**config.mk**
```make
export PLATFORM = ihp-sg13g2
export DESIGN_NAME = simon_seq_engine
export DESIGN_NICKNAME = d
export VERILOG_FILES = /design/src/rtl/simon_seq_engine.sv
export SDC_FILE = /design/constraint.sdc
export NUM_CORES = 1
export LEC_CHECK = 0
export ABC_CLOCK_PERIOD_IN_PS = 1740
export BUFFER_PORTS_ARGS = -buffer_cell sg13g2_buf_2
export CAP_MARGIN = 15
export CORE_UTILIZATION = 40
export CTS_CLUSTER_DIAMETER = 150
export DETAILED_ROUTE_END_ITERATION = 10
export SLEW_MARGIN = 20
export SYNTH_ARGS = -nofsm -noshare
export SYNTH_HDL_FRONTEND = slang
export SYNTH_SLANG_ARGS = --single-unit
```
**constraint.sdc**
```tcl
create_clock -name i_clk -period 1.74 [get_ports i_clk]
set_input_delay 0.087 -clock i_clk [delete_from_list [all_inputs] [get_ports i_clk]]
set_output_delay 0.087 -clock i_clk [all_outputs]
set_load 0.01 [all_outputs]
```
**src/rtl/simon_seq_engine.sv**
```systemverilog
// simon_seq_engine: replays the stored Simon pattern on the LEDs and checks player input against it.
// Define SIMON_SEQ_ECHO_EN to echo each matched player input on the LEDs for DWELL cycles (C_ECHO state).
module simon_seq_engine #(
  parameter int unsigned ADDR_W = 6,
  parameter int unsigned PAT_W  = 4,
  parameter int unsigned DWELL  = 8,
  parameter int unsigned GAP    = 2
) (
  input  logic              i_clk,
  input  logic              i_rst,
  input  logic              i_cmd_play,
  input  logic              i_cmd_check,
  input  logic              i_cmd_abort,
  input  logic [ADDR_W-1:0] i_last_idx,
  output logic [ADDR_W-1:0] o_mem_raddr,
  input  logic [PAT_W-1:0]  i_mem_rdata,
  input  logic              i_in_valid,
  input  logic [PAT_W-1:0]  i_in_pattern,
  output logic              o_in_ready,
  output logic [PAT_W-1:0]  o_led_pattern,
  output logic              o_busy,
  output logic              o_seq_done,
  output logic              o_check_ok,
  output logic              o_check_fail
);

  // One down-counter serves both the dwell and the gap timing.
  localparam int unsigned CNT_MAX = (DWELL > GAP) ? DWELL : GAP;
  localparam int unsigned CNT_W   = (CNT_MAX > 1) ? $clog2(CNT_MAX) : 1;

  typedef enum logic [3:0] {
    S_IDLE,
    S_P_FETCH,
    S_P_LOAD,
    S_P_SHOW,
    S_P_GAP,
    S_C_FETCH,
    S_C_LOAD,
    S_C_WAIT
`ifdef SIMON_SEQ_ECHO_EN
    , S_C_ECHO
`endif
  } state_t;

  state_t            r_state;
  logic [ADDR_W-1:0] r_idx;
  logic [ADDR_W-1:0] r_last;
  logic [PAT_W-1:0]  r_expected;
  logic [CNT_W-1:0]  r_cnt;
`ifdef SIMON_SEQ_ECHO_EN
  logic              r_final;
`endif
  logic              w_last;

  assign w_last      = (r_idx == r_last);
  assign o_mem_raddr = r_idx;

  // Sequencer FSM; led_pattern doubles as the shown-pattern latch during playback.
  always_ff @(posedge i_clk) begin
    if (i_rst) begin
      r_state       <= S_IDLE;
      r_idx         <= '0;
      r_last        <= '0;
      r_expected    <= '0;
      r_cnt         <= '0;
`ifdef SIMON_SEQ_ECHO_EN
      r_final       <= 1'b0;
`endif
      o_in_ready    <= 1'b0;
      o_led_pattern <= '0;
      o_busy        <= 1'b0;
      o_seq_done    <= 1'b0;
      o_check_ok    <= 1'b0;
      o_check_fail  <= 1'b0;
    end else begin
      o_seq_done   <= 1'b0;
      o_check_ok   <= 1'b0;
      o_check_fail <= 1'b0;
      if (i_cmd_abort && (r_state != S_IDLE)) begin
        r_state       <= S_IDLE;
        r_idx         <= '0;
        o_led_pattern <= '0;
        o_busy        <= 1'b0;
        o_in_ready    <= 1'b0;
      end else begin
        case (r_state)
          S_IDLE: begin
            if (i_cmd_play || i_cmd_check) begin
              r_idx   <= '0;
              r_last  <= i_last_idx;
              o_busy  <= 1'b1;
              r_state <= i_cmd_play ? S_P_FETCH : S_C_FETCH;
            end
          end
          S_P_FETCH: r_state <= S_P_LOAD;
          S_P_LOAD: begin
            o_led_pattern <= i_mem_rdata;
            r_cnt         <= CNT_W'(DWELL - 1);
            r_state       <= S_P_SHOW;
          end
          S_P_SHOW: begin
            if (r_cnt != '0) begin
              r_cnt <= r_cnt - 1'b1;
            end else begin
              o_led_pattern <= '0;
              if (w_last) begin
                r_state    <= S_IDLE;
                o_busy     <= 1'b0;
                o_seq_done <= 1'b1;
              end else begin
                r_idx <= r_idx + 1'b1;
                if (GAP == 0) begin
                  r_state <= S_P_FETCH;
                end else begin
                  r_cnt   <= CNT_W'(GAP - 1);
                  r_state <= S_P_GAP;
                end
              end
            end
          end
          S_P_GAP: begin
            if (r_cnt != '0) r_cnt <= r_cnt - 1'b1;
            else             r_state <= S_P_FETCH;
          end
          S_C_FETCH: r_state <= S_C_LOAD;
          S_C_LOAD: begin
            r_expected <= i_mem_rdata;
            o_in_ready <= 1'b1;
            r_state    <= S_C_WAIT;
          end
          S_C_WAIT: begin
            if (i_in_valid) begin
              o_in_ready <= 1'b0;
              if (i_in_pattern != r_expected) begin
                r_state      <= S_IDLE;
                o_busy       <= 1'b0;
                o_seq_done   <= 1'b1;
                o_check_fail <= 1'b1;
              end else begin
`ifdef SIMON_SEQ_ECHO_EN
                o_led_pattern <= i_in_pattern;
                r_cnt         <= CNT_W'(DWELL - 1);
                r_final       <= w_last;
                if (!w_last) r_idx <= r_idx + 1'b1;
                r_state       <= S_C_ECHO;
`else
                if (w_last) begin
                  r_state    <= S_IDLE;
                  o_busy     <= 1'b0;
                  o_seq_done <= 1'b1;
                  o_check_ok <= 1'b1;
                end else begin
                  r_idx   <= r_idx + 1'b1;
                  r_state <= S_C_FETCH;
                end
`endif
              end
            end
          end
`ifdef SIMON_SEQ_ECHO_EN
          S_C_ECHO: begin
            if (r_cnt != '0) begin
              r_cnt <= r_cnt - 1'b1;
            end else begin
              o_led_pattern <= '0;
              if (r_final) begin
                r_state    <= S_IDLE;
                o_busy     <= 1'b0;
                o_seq_done <= 1'b1;
                o_check_ok <= 1'b1;
              end else begin
                r_state <= S_C_FETCH;
              end
            end
          end
`endif
          default: r_state <= S_IDLE;
        endcase
      end
    end
  end

endmodule

```
---- Yosys cells after proc, flatten, opt, wreduce, memory -nomap -nowiden ----
Index checks and enable logic that the tools add are counted.
W data, S select, Z words.
storage, ports and cells
  RAM bits ................................ 0
  memories kept ........................... 0
  word-level logic and storage cells ...... 87
  output and inout bits ................... 15
  flip-flop bits (word level) ............. 32
  input bits .............................. 20
  memory bits (read-only) ................. 0
  latch bits .............................. 0
cells by class
  reduce and logical (&&, ||, !) cells .... 20
  bitwise operators ....................... 3
  mux-type cells .......................... 35
  order comparisons ....................... 0
  shift-type cells ........................ 0
  $mul .................................... 0
  equality and inequality tests ........... 16
  add/subtract/negate cells ............... 2
  divide/modulo/power cells ............... 0
operator list
  cell                   count
  $pmux W4 S8            1
  $mux W6                5
  $mux W3                7
  $mux W4                5
  $pmux W6 S3            1
  $eq A4 B3 Y1 const B   4
  $ne A2 B2 Y1 const B   6
  $reduce_and A4 Y1      3
  $mux W1                11
  $pmux W3 S3            1
  $reduce_bool A3 Y1     3
  $eq A4 B2 Y1 const B   2
  $pmux W4 S2            1
  $add A6 B1 Y6 const B  1
  $eq A6 B6 Y1           1
  $reduce_and A2 Y1      3
  $reduce_and A5 Y1      1
  $reduce_or A5 Y1       1
  $eq A4 B1 Y1 const B   1
  $logic_not A4 Y1       1
  $ne A4 B4 Y1           1
  $pmux W1 S2            2
  $reduce_bool A2 Y1     2
  $reduce_bool A4 Y1     1
  9 further kinds        11

---- Depth between registers and ports, before layout ----
Gate-level depths: netlist of run 1.
  word-level depth ........................ 5
  gate-level depth with buffers ........... 7
  gate-level depth less buffers ........... 5

---- Worst setup path before layout of run 1 ----
Ideal clock, no wire load.
  path type ............................... register to register
  start point ............................. register r_idx[0], in the netlist o_mem_raddr[0]
  end point ............................... register r_idx[2], in the netlist o_mem_raddr[2]
  path slack .............................. 0.632 ns
  stages on the path, launching flop included .. 6
  arrival time ............................ 0.969 ns
  required time ........................... 1.601 ns
  setup time .............................. 0.139 ns
  cell sequence ........................... dfrbpq_1 -> xor2_1 -> nor4_2 -> a22oi_1 -> and2_1 -> a221oi_1
between the ends
  cells in the longest elaborated chain, start to end .. 5
ends and longest elaborated chain
  item                                           RTL line      source
  start: declaration                             46            logic [ADDR_W-1:0] r_idx;
  start signal: assignment                       111           r_idx <= r_idx + 1'b1;
  start signal: assignment                       153           r_idx <= r_idx + 1'b1;
  $add A6 B1 Y6 or $eq A6 B6 Y1 (tied branches)  111, 153, 55
  $mux W6 *                                      106, 147
  $mux W6                                        134           if (i_in_pattern != r_expected) begin
  $mux W6                                        132           if (i_in_valid) begin
  $pmux W6 S3 *                                  86            case (r_state)
Every way passes the cells marked *; elsewhere a longest branch is shown, timed or not. The select of a mux whose other input is x is not followed.
A chain may end at the register's enable or synchronous reset.

---- Worst setup path after layout of run 1 ----
Ends and elaborated chain as after synthesis.

==> metrics.md, run 1 <==
| Metric | Value |
|---|---|
| Crit Path Max Fanout | `7` |
| Final WL | `a little over 6000 um` |
| WL per Instance | `21.4 um` |
| DP HPWL | `between 4000 and 5000 um` |
| Final hold slack | `~0.026 ns` |
| CP Launch Type | `register` |
| WP data arrival | `1.43 ns` |
| P_leak | `about 250 nW` |
| Synthesized instance count | `between 200 and 250` |
| Port buffer count | `34` |
| ANT nets after route | `0` |
| Residual DRC count | `0` |
| Hold_buf cts | `0` |
| Largest net degree at the start of global routing | `9` |
| Die area | `0.0156 mm^2` |
| Aggregate negative setup slack | `0 ns` |
| Register Area | `0.00152 mm^2` |
| CTS buffer count | `9` |
| WP data required | `~1.8 ns` |
| Die Y | `about 120 um` |
| VDD IR-drop max | `around 0.01 V` |
| Share of layout cells above drive strength 1 | `17.3%` |
| Crit-path cells | `xor2_1 -> nor4_2 -> a22oi_1 -> and2_1 -> a221oi_1` |
| Slew at the pin with the worst max-slew slack | `~0.38 ns` |
| PD cells | `503 mW/mm^2` |
| Pre-CTS setup slack | `0.400 ns` |
| Design area | `roughly 0.0039 mm^2` |
| Clock skew | `0.00626 ns` |
| Fin. Hold Viols | `0` |
| Max-fanout violation count | `0` |
| Core box area | `about 0.0078 mm^2` |
| Area Overhead vs Synth | `20.0%` |
| Top cells by area, synth | `dfrbpq_1, nand2_1, a21oi_1` |
| Sink Count | `31` |
| GR Util Metal3 | `approximately 9.2%` |
| Rows | `23` |
| Unrepaired setup endpoints after global routing | `no` |
| Result of the run | `complete, no violations` |
| Starting Density | `roughly 41%` |
| Fin util | `approximately half` |
| Post-synth top cells | `dfrbpq_1, nand2_1, a21oi_1` |
| # Taps | `0` |
| Insertion delay to the later sink of the worst-skew pair | `0.22 ns` |
| Clock Tree Root | `buf_4` |
| IO Pins | `35` |
| Nets | `about 300` |
| Drt first-iter violations | `79` |
| FF-to-FF setup slack | `0.38 ns` |
| Crit path kind | `reg -> reg` |
| Largest stage delay, worst path | `0.31 ns` |
| Most common cell in the netlist | `dfrbpq_1` |
| Setup violations, final | `0` |
| Global Route Usage Sum | `~5.8%` |
| Yosys reg bits | `31` |
| Area of the multi-input gates | `0.00156 mm^2` |
| Fillers | `between 400 and 500` |
| Metal2 Use GR | `14.5%` |
| Slowest CP cell | `nor4_2` |
| Clk slew on worst S/H paths | `around 0.040 ns` |
| Placed inst area | `between 0.003 and 0.004 mm^2` |
| First-pass GRT wire length | `about 9900 um` |
| Cell Area, Synth | `approximately 0.0032 mm^2` |
| Gr busiest metal | `Metal2` |
| GR Util Metal4 | `0%` |
| Crit-path leading delay family | `simple AND/OR/NAND/NOR gates` |
| H-tree Lvls | `3` |
| Antenna Diode Count | `0` |
| Postcts setup bufs | `0` |
| Synth warn | `1` |
| Post-synth top area cell | `dfrbpq_1` |
| Grt ovf | `0` |
| Fmax | `around 0.74 GHz` |
| Ys flop type | `dfrbpq_1` |
| First-pass DRT Iterations | `4` |
| Post-cts sizing count | `0` |
| Clock period minus worst slack | `1.36 ns` |
| CTS tree | `built` |
| Final period util | `about four fifths` |
| Max-Cap Viols | `0` |
| Vias per cell | `just under 6` |
| Via count | `1656` |
| Worst setup EP type | `register` |
| Clock Path Buffers | `2` |
| CP bufs+invs | `0` |
| Final Max Tran Viols | `0` |
| Worst relative slew slack | `a little over four fifths` |
| Initial antenna violation count | `0` |
| Synth top area share | `approximately 47%` |
| Die width | `approximately 120 um` |
| Final worst slack | `0.381 ns` |
| Routability cong. | `0.505` |
| Average size of a mapped cell | `15.4 um^2` |
| Register area share after synthesis | `47.2%` |
| Hold Crit Class | `in -> reg` |
| Vias in the first global route | `1695` |
| Synth cell types | `30` |
metrics by stage:
stage                     total power [W]  instances
after floorplan                   0.00147        239
after global placement            0.00159        273
after detailed placement          0.00159        273
after CTS                         0.00195        283
after global routing              0.00205        283
final                             0.00194        283
routing by layer:
| metal | vias to the layer above | routed length, um |
|---|---|---|
| Metal1 | 873 | - |
| Metal2 | 740 | 3080 |
| Metal3 | 43 | 2730 |
| Metal4 | 0 | 233 |
| Metal5 | - | 0 |
logic make-up after synthesis:
logic type	share of synthesized area, %
DFF	47.2
buffers and inverters	4.00
AOI/OAI and AO/OA	16.1
and+or+nand+nor	28.0
other	0.225
xor gates and xnor gates	4.51
state kept, by name (all words and copies together), names as in the netlist:
register / flops
o_busy: 1
o_check_fail: 1
o_check_ok: 1
o_in_ready: 1
o_led_pattern: 4
o_mem_raddr: 6
o_seq_done: 1
r_cnt: 3
r_expected: 4
r_last: 6
r_state: 3
worst reg2reg max path, stage by stage (launching register included):
cell,delay [ns]
dfrbpq_1,0.23
xor2_1,0.13
nor4_2,0.31
a22oi_1,0.27
and2_1,0.15
a221oi_1,0.13
layout make-up:
class / instances / area share [%]
inverter: 8 / 1.13
timing repair buffer: 43 / 9.72
sequential: 31 / 39.3
clock inverter: 1 / 0.141
clock buffer: 9 / 3.38
tie: 31 / 5.82
multi-input combinational: 160 / 40.5
where the power goes:
| part | internal (W) | switching [W] |
|---|---|---|
| combinational | 0.000176 | 0.000297 |
| clock | 0.000190 | 0.000166 |
| sequential | 0.00107 | 0.0000460 |
| total | 0.00143 | 0.000509 |
worst paths after layout:
| check | end | from | cells past startpoint |
|---|---|---|---|
| setup reg to reg | o_mem_raddr[2]$_SDFFE_PP0P_ | o_mem_raddr[0]$_SDFFE_PP0P_ | 5 |
| hold reg to reg | r_last[5]$_SDFFE_PP0P_ | r_last[5]$_SDFFE_PP0P_ | 2 |
| setup / recovery | o_mem_raddr[2]$_SDFFE_PP0P_ | o_mem_raddr[0]$_SDFFE_PP0P_ | 5 |
| hold / removal | r_cnt[2]$_SDFFE_PP0P_ | i_rst | 2 |
cells in the final DEF, fill, tap and decap left out, drive strengths merged, types with 4 or more instances in the layout:
| cell | n |
|---|---|
| a21o | 5 |
| a21oi | 21 |
| a221oi | 5 |
| a22oi | 6 |
| and2 | 8 |
| buf | 52 |
| dfrbpq | 31 |
| inv | 9 |
| nand2 | 28 |
| nand2b | 6 |
| nand3 | 6 |
| nor2 | 20 |
| nor2b | 6 |
| nor3 | 9 |
| nor4 | 4 |
| o21ai | 14 |
| tiehi | 31 |
| xnor2 | 4 |
| xor2 | 6 |
(Power assumes the default switching activity.)
==> run 2: changes to the inputs <==
Settings changed: ABC_CLOCK_PERIOD_IN_PS 1740 to 1200.
Clock period 1.74 ns to 1.2 ns, I/O delays scaled along.
==> run 2 against run 1 <==
Net effect:
- non-clock buffer count rose by 34
- routed wire length up 9.5%
- combinational power grew 84%
- critical endpoint is now o_mem_raddr[5]$_SDFFE_PP0P_
- largest power group unchanged
- cell count is 12% higher
- first-iteration DRC count down 8.9%
- sequential cell count stayed put
- sequential power grew 45%
- global-route usage is 0.25 points higher
- via count up 4.8%
- total power up 54%
- fmax is 13% higher
==> metrics.md, run 2 (synthesized netlist as in run 1, its figures left out) <==
| Metric | Value |
|---|---|
| Final Max Tran Viols | `0` |
| Nets | `approximately 340` |
| H-tree Lvls | `3` |
| Grt ovf | `0` |
| Rows | `23` |
| Clock Path Buffers | `2` |
| VDD IR-drop max | `approximately 0.0058 V` |
| Area Overhead vs Synth | `29.7%` |
| Die width | `around 120 um` |
| Final WL | `6620 um` |
| # Taps | `0` |
| Slew at the pin with the worst max-slew slack | `0.220 ns` |
| Final period util | `roughly 100%` |
| Max-fanout violation count | `0` |
| Switching pwr | `slightly below 0.0008 W` |
| CTS buffer count | `9` |
| Clk slew on worst S/H paths | `0.04 ns` |
| Initial antenna violation count | `0` |
| Drt first-iter violations | `72` |
| Worst relative slew slack | `91.2%` |
| Result of the run | `complete, no violations` |
| Clock period minus worst slack | `1.20 ns` |
| Routability cong. | `approximately 0.5` |
| Most common cell after layout, fill and taps aside | `buf_2` |
| Crit path kind | `reg -> reg` |
| Die area | `around 0.016 mm^2` |
| Sink Count | `31` |
| WP data required | `approximately 1.3 ns` |
| Largest net degree at the start of global routing | `9` |
| P_leak | `about 240 nW` |
| Vias in the first global route | `roughly 1700` |
| Hold Crit Class | `in -> reg` |
| Insertion delay to the later sink of the worst-skew pair | `0.22 ns` |
| Clock Power Share | `roughly 17%` |
| Port buffer count | `34` |
| IO Pins | `35` |
| Crit Path Max Fanout | `3` |
| Via count | `approximately 1700` |
| Total power | `0.00299 W` |
| Fillers | `a little under 500` |
| ANT nets after route | `0` |
| WL per Instance | `between 20 and 25 um` |
| Fmax | `approximately 0.83 GHz` |
| Setup violations, final | `0` |
| First-pass GRT wire length | `between 10000 and 15000 um` |
| WP data arrival | `roughly 1.3 ns` |
| Core box area | `roughly 0.0078 mm^2` |
| Aggregate negative setup slack | `0 ns` |
| Starting Density | `between 40 and 50%` |
| Unrepaired setup endpoints after global routing | `yes` |
| CP Launch Type | `register` |
| Fin. Hold Viols | `0` |
| Switching portion of total power | `between 20% and 30%` |
| Die Y | `around 120 um` |
| Sequential Power Share | `53.8%` |
| Global Route Usage Sum | `under 10%` |
| Antenna Diode Count | `0` |
| Residual DRC count | `0` |
| Fin util | `53.8%` |
| CTS tree | `built` |
| Clock skew | `0.00647 ns` |
| Max-Cap Viols | `0` |
| DP HPWL | `5210 um` |
| Worst setup EP type | `register` |
| Most frequent cells in the layout | `buf_2, buf_1, tiehi` |
| PD cells | `717 mW/mm^2` |
| Share of layout cells above drive strength 1 | `roughly a fifth` |
| Comb power frac | `a little under 30%` |
| Vias per cell | `between 5 and 6` |
| Clock Tree Root | `buf_4` |
| First-pass DRT Iterations | `4` |
| P_int | `0.00220 W` |
| Final hold slack | `about 0.022 ns` |
run 2: cell count changes in the layout (fill, tap and decap cells not counted), sizes merged:
cell	previous run	this run
dlygate4sd3	0	2
buf	52	84
run 2: path summary, 6_finish.rpt:
| kind | slack [ns] | cells after the start | start | end |
|---|---|---|---|---|
| min | 0.02 | 3 | i_last_idx[5] | r_last[5]$_SDFFE_PP0P_ |
| max reg2reg | 0.0007 | 7 | o_mem_raddr[0]$_SDFFE_PP0P_ | o_mem_raddr[5]$_SDFFE_PP0P_ |
| max | 0.0007 | 7 | o_mem_raddr[0]$_SDFFE_PP0P_ | o_mem_raddr[5]$_SDFFE_PP0P_ |
| min reg2reg | 0.31 | 2 | r_last[3]$_SDFFE_PP0P_ | r_last[3]$_SDFFE_PP0P_ |
run 2: metal layers:
metal   vias to the layer above  GRT usage [%]  wire length (um)
Metal1                      935              -                 -
Metal2                      749           14.6              3430
Metal3                       51           9.87              2970
Metal4                        0          0.123               224
Metal5                        -              0                 0
run 2: power by group through the flow:
stage	clock network, W	registers, W	logic, W
floorplan	0	0.00161	0.000517
detailed placement	0	0.00162	0.000766
finish	0.000510	0.00161	0.000871
CTS	0.000529	0.00161	0.000788
global placement	0	0.00162	0.000763
global route	0.000572	0.00162	0.000964
run 2: layout make-up:
cell class                 instances  area, um^2  area share (%)
multi-input combinational        160        1570            37.7
sequential                        31        1520            36.5
timing repair buffer              77         673            16.1
tie                               31         225            5.39
clock buffer                       9         131            3.13
inverter                           8        43.5            1.04
clock inverter                     1        5.44           0.130
run 2: through the flow:
step                      cell area, um^2  setup WS (ns)  std cells
after global routing                 4170        -0.0591        317
after CTS                            4060       -0.00471        309
final                                4170       0.000706        317
after global placement               3890       -0.00587        296
after floorplan                      3440         0.0923        239
after detailed placement             3890        -0.0203        296
run 2: worst max-delay path, cell delays in order, from the launching register on:
cell and delay (ns):
dfrbpq_2 0.20, xor2_1 0.10, nor4_2 0.23, buf_2 0.13, nand3_1 0.11, buf_2 0.11
and4_1 0.08, o21ai_1 0.11
run 2: repair_timing:
item	CTS	global route
hold endpoints to repair	1	1
hold buffers	1	1
setup buffers	2	7
pin swaps	2	13
gates resized for setup	2	7
endpoints found under the setup margin	1	22
==> run 3: changes to the inputs <==
Settings changed: REMOVE_ABC_BUFFERS set to 1.
==> run 3 against run 2 <==
Net effect:
- clock skew down 0.0015 ns
- cell count up 0.63%
- hold slack worse by 0.010 ns
- sequential share of layout area down 0.32 points
==> metrics.md, run 3 (synthesized netlist as in run 1, its figures left out) <==
| Metric | Value |
|---|---|
| Antenna Diode Count | `0` |
| Final Max Tran Viols | `0` |
| Max-fanout violation count | `0` |
| Max-Cap Viols | `0` |
| Vias per cell | `5.41` |
| Most frequent cells in the layout | `buf_2, buf_1, tiehi` |
| H-tree Lvls | `3` |
| Crit path kind | `reg -> reg` |
| Fillers | `477` |
| Worst setup EP type | `register` |
| VDD IR-drop max | `roughly 0.007 V` |
| Share of layout cells above drive strength 1 | `between 10% and 20%` |
| P_leak | `235 nW` |
| Vias in the first global route | `around 1800` |
| Die area | `0.0156 mm^2` |
| WP data required | `between 1 and 1.5 ns` |
| Sink Count | `31` |
| # Taps | `0` |
| Die width | `roughly 120 um` |
| Final WL | `around 6500 um` |
| Worst relative slew slack | `90.4%` |
| Rows | `23` |
| Fmax | `slightly below 0.9 GHz` |
| PD cells | `roughly 700 mW/mm^2` |
| Drt first-iter violations | `~120` |
| Via count | `around 1700` |
| Cell depth of the worst hold path | `3` |
| WL per Instance | `roughly 20 um` |
| ANT nets after route | `0` |
| Setup violations, final | `0` |
| Result of the run | `complete, no violations` |
| Unrepaired setup endpoints after global routing | `yes` |
| Number of cells after detailed placement | `around 300` |
| Insertion delay to the later sink of the worst-skew pair | `0.22 ns` |
| WP data arrival | `approximately 1.2 ns` |
| Clock Tree Root | `buf_4` |
| Largest net degree at the start of global routing | `9` |
| Final worst slack | `0.0434 ns` |
| Non-filler cells, final | `319` |
| DP HPWL | `5140 um` |
| Final hold slack | `around 0.012 ns` |
| Grt ovf | `0` |
| Area Overhead vs Synth | `30.9%` |
| Pre-CTS setup slack | `approximately 0.054 ns` |
| Clock skew | `roughly 0.005 ns` |
| Die Y | `125 um` |
| Port buffer count | `34` |
| Clock period minus worst slack | `1.16 ns` |
| Routability cong. | `roughly 0.45` |
| Clock Path Buffers | `2` |
| Starting Density | `about two fifths` |
| Slew at the pin with the worst max-slew slack | `approximately 0.24 ns` |
| R2R cell count | `5` |
| CP Launch Type | `register` |
| Initial antenna violation count | `0` |
| Nets | `between 300 and 400` |
| Global Route Usage Sum | `between 6 and 7%` |
| Fin. Hold Viols | `0` |
| Residual DRC count | `0` |
| Core box area | `0.00776 mm^2` |
| Crit Path Max Fanout | `5` |
| CTS tree | `built` |
| Clk slew on worst S/H paths | `approximately 0.040 ns` |
| First-pass GRT wire length | `approximately 11000 um` |
| First-pass DRT Iterations | `4` |
| Hold Crit Class | `in -> reg` |
| Final period util | `96.4%` |
| IO Pins | `35` |
| CTS buffer count | `9` |
| Fin util | `between 50 and 60%` |
==> run 3: cell count changes in the layout (fill, tap and decap cells not counted), sizes merged <==
cell,previous run,this run
buf,84,82
dlygate4sd3,2,6
==> run 3: timing repair <==
item | 4_1_cts | 5_1_grt
resized for setup | 0 | 8
endpoints found under the setup margin | 0 | 13
hold buffers | 5 | 1
setup buffers | 0 | 2
hold endpoints to repair | 5 | 1
==> run 3: routing by layer <==
metal / vias to the layer above / routed length, um / global-route usage, %
Metal5: - / 0 / 0
Metal4: 0 / 165 / 0
Metal3: 26 / 2850 / 9.39
Metal2: 760 / 3480 / 16.1
Metal1: 941 / - / -
==> run 3: area by class of cell <==
cell class              instances  area [um^2]  share of cell area (%)
multi-input cells             160         1570                    37.4
flip-flops and latches         31         1530                    36.2
repair buffers                 79          709                    16.8
tie cells                      31          225                    5.34
clock buffers                   9          131                    3.10
inverters                       8         43.5                    1.03
clock inverters                 1         5.44                   0.129
==> run 3: worst max-delay path, stage by stage (launching register included) <==
cell,delay [ns]
dfrbpq_1,0.21
or4_1,0.29
nand3_1,0.09
nand3_1,0.17
buf_2,0.13
a221oi_1,0.14
==> run 3: worst paths after layout <==
kind,start,to,slack [ns]
max,r_state[0]$_SDFFE_PP0P_,o_mem_raddr[2]$_SDFFE_PP0P_,0.04
min,i_last_idx[2],r_last[2]$_SDFFE_PP0P_,0.01
max reg2reg,r_state[0]$_SDFFE_PP0P_,o_mem_raddr[2]$_SDFFE_PP0P_,0.04
min reg2reg,o_busy$_SDFFE_PP0P_,o_busy$_SDFFE_PP0P_,0.30
==> run 3: where the power goes <==
group / internal [W] / total (W) / switching, W
logic: 0.000347 / 0.000827 / 0.000480
registers: 0.00155 / 0.00161 / 0.0000567
clock network: 0.000276 / 0.000520 / 0.000244
total: 0.00217 / 0.00295 / 0.000781
==> run 3: through the flow <==
stage               total power, W  TNS (ns)  cell area (um^2)
finish                     0.00295         0              4210
global route               0.00313   -0.0628              4210
CTS                        0.00294         0              4150
detailed placement         0.00240         0              3930
global placement           0.00240         0              3930
floorplan                  0.00209         0              3350
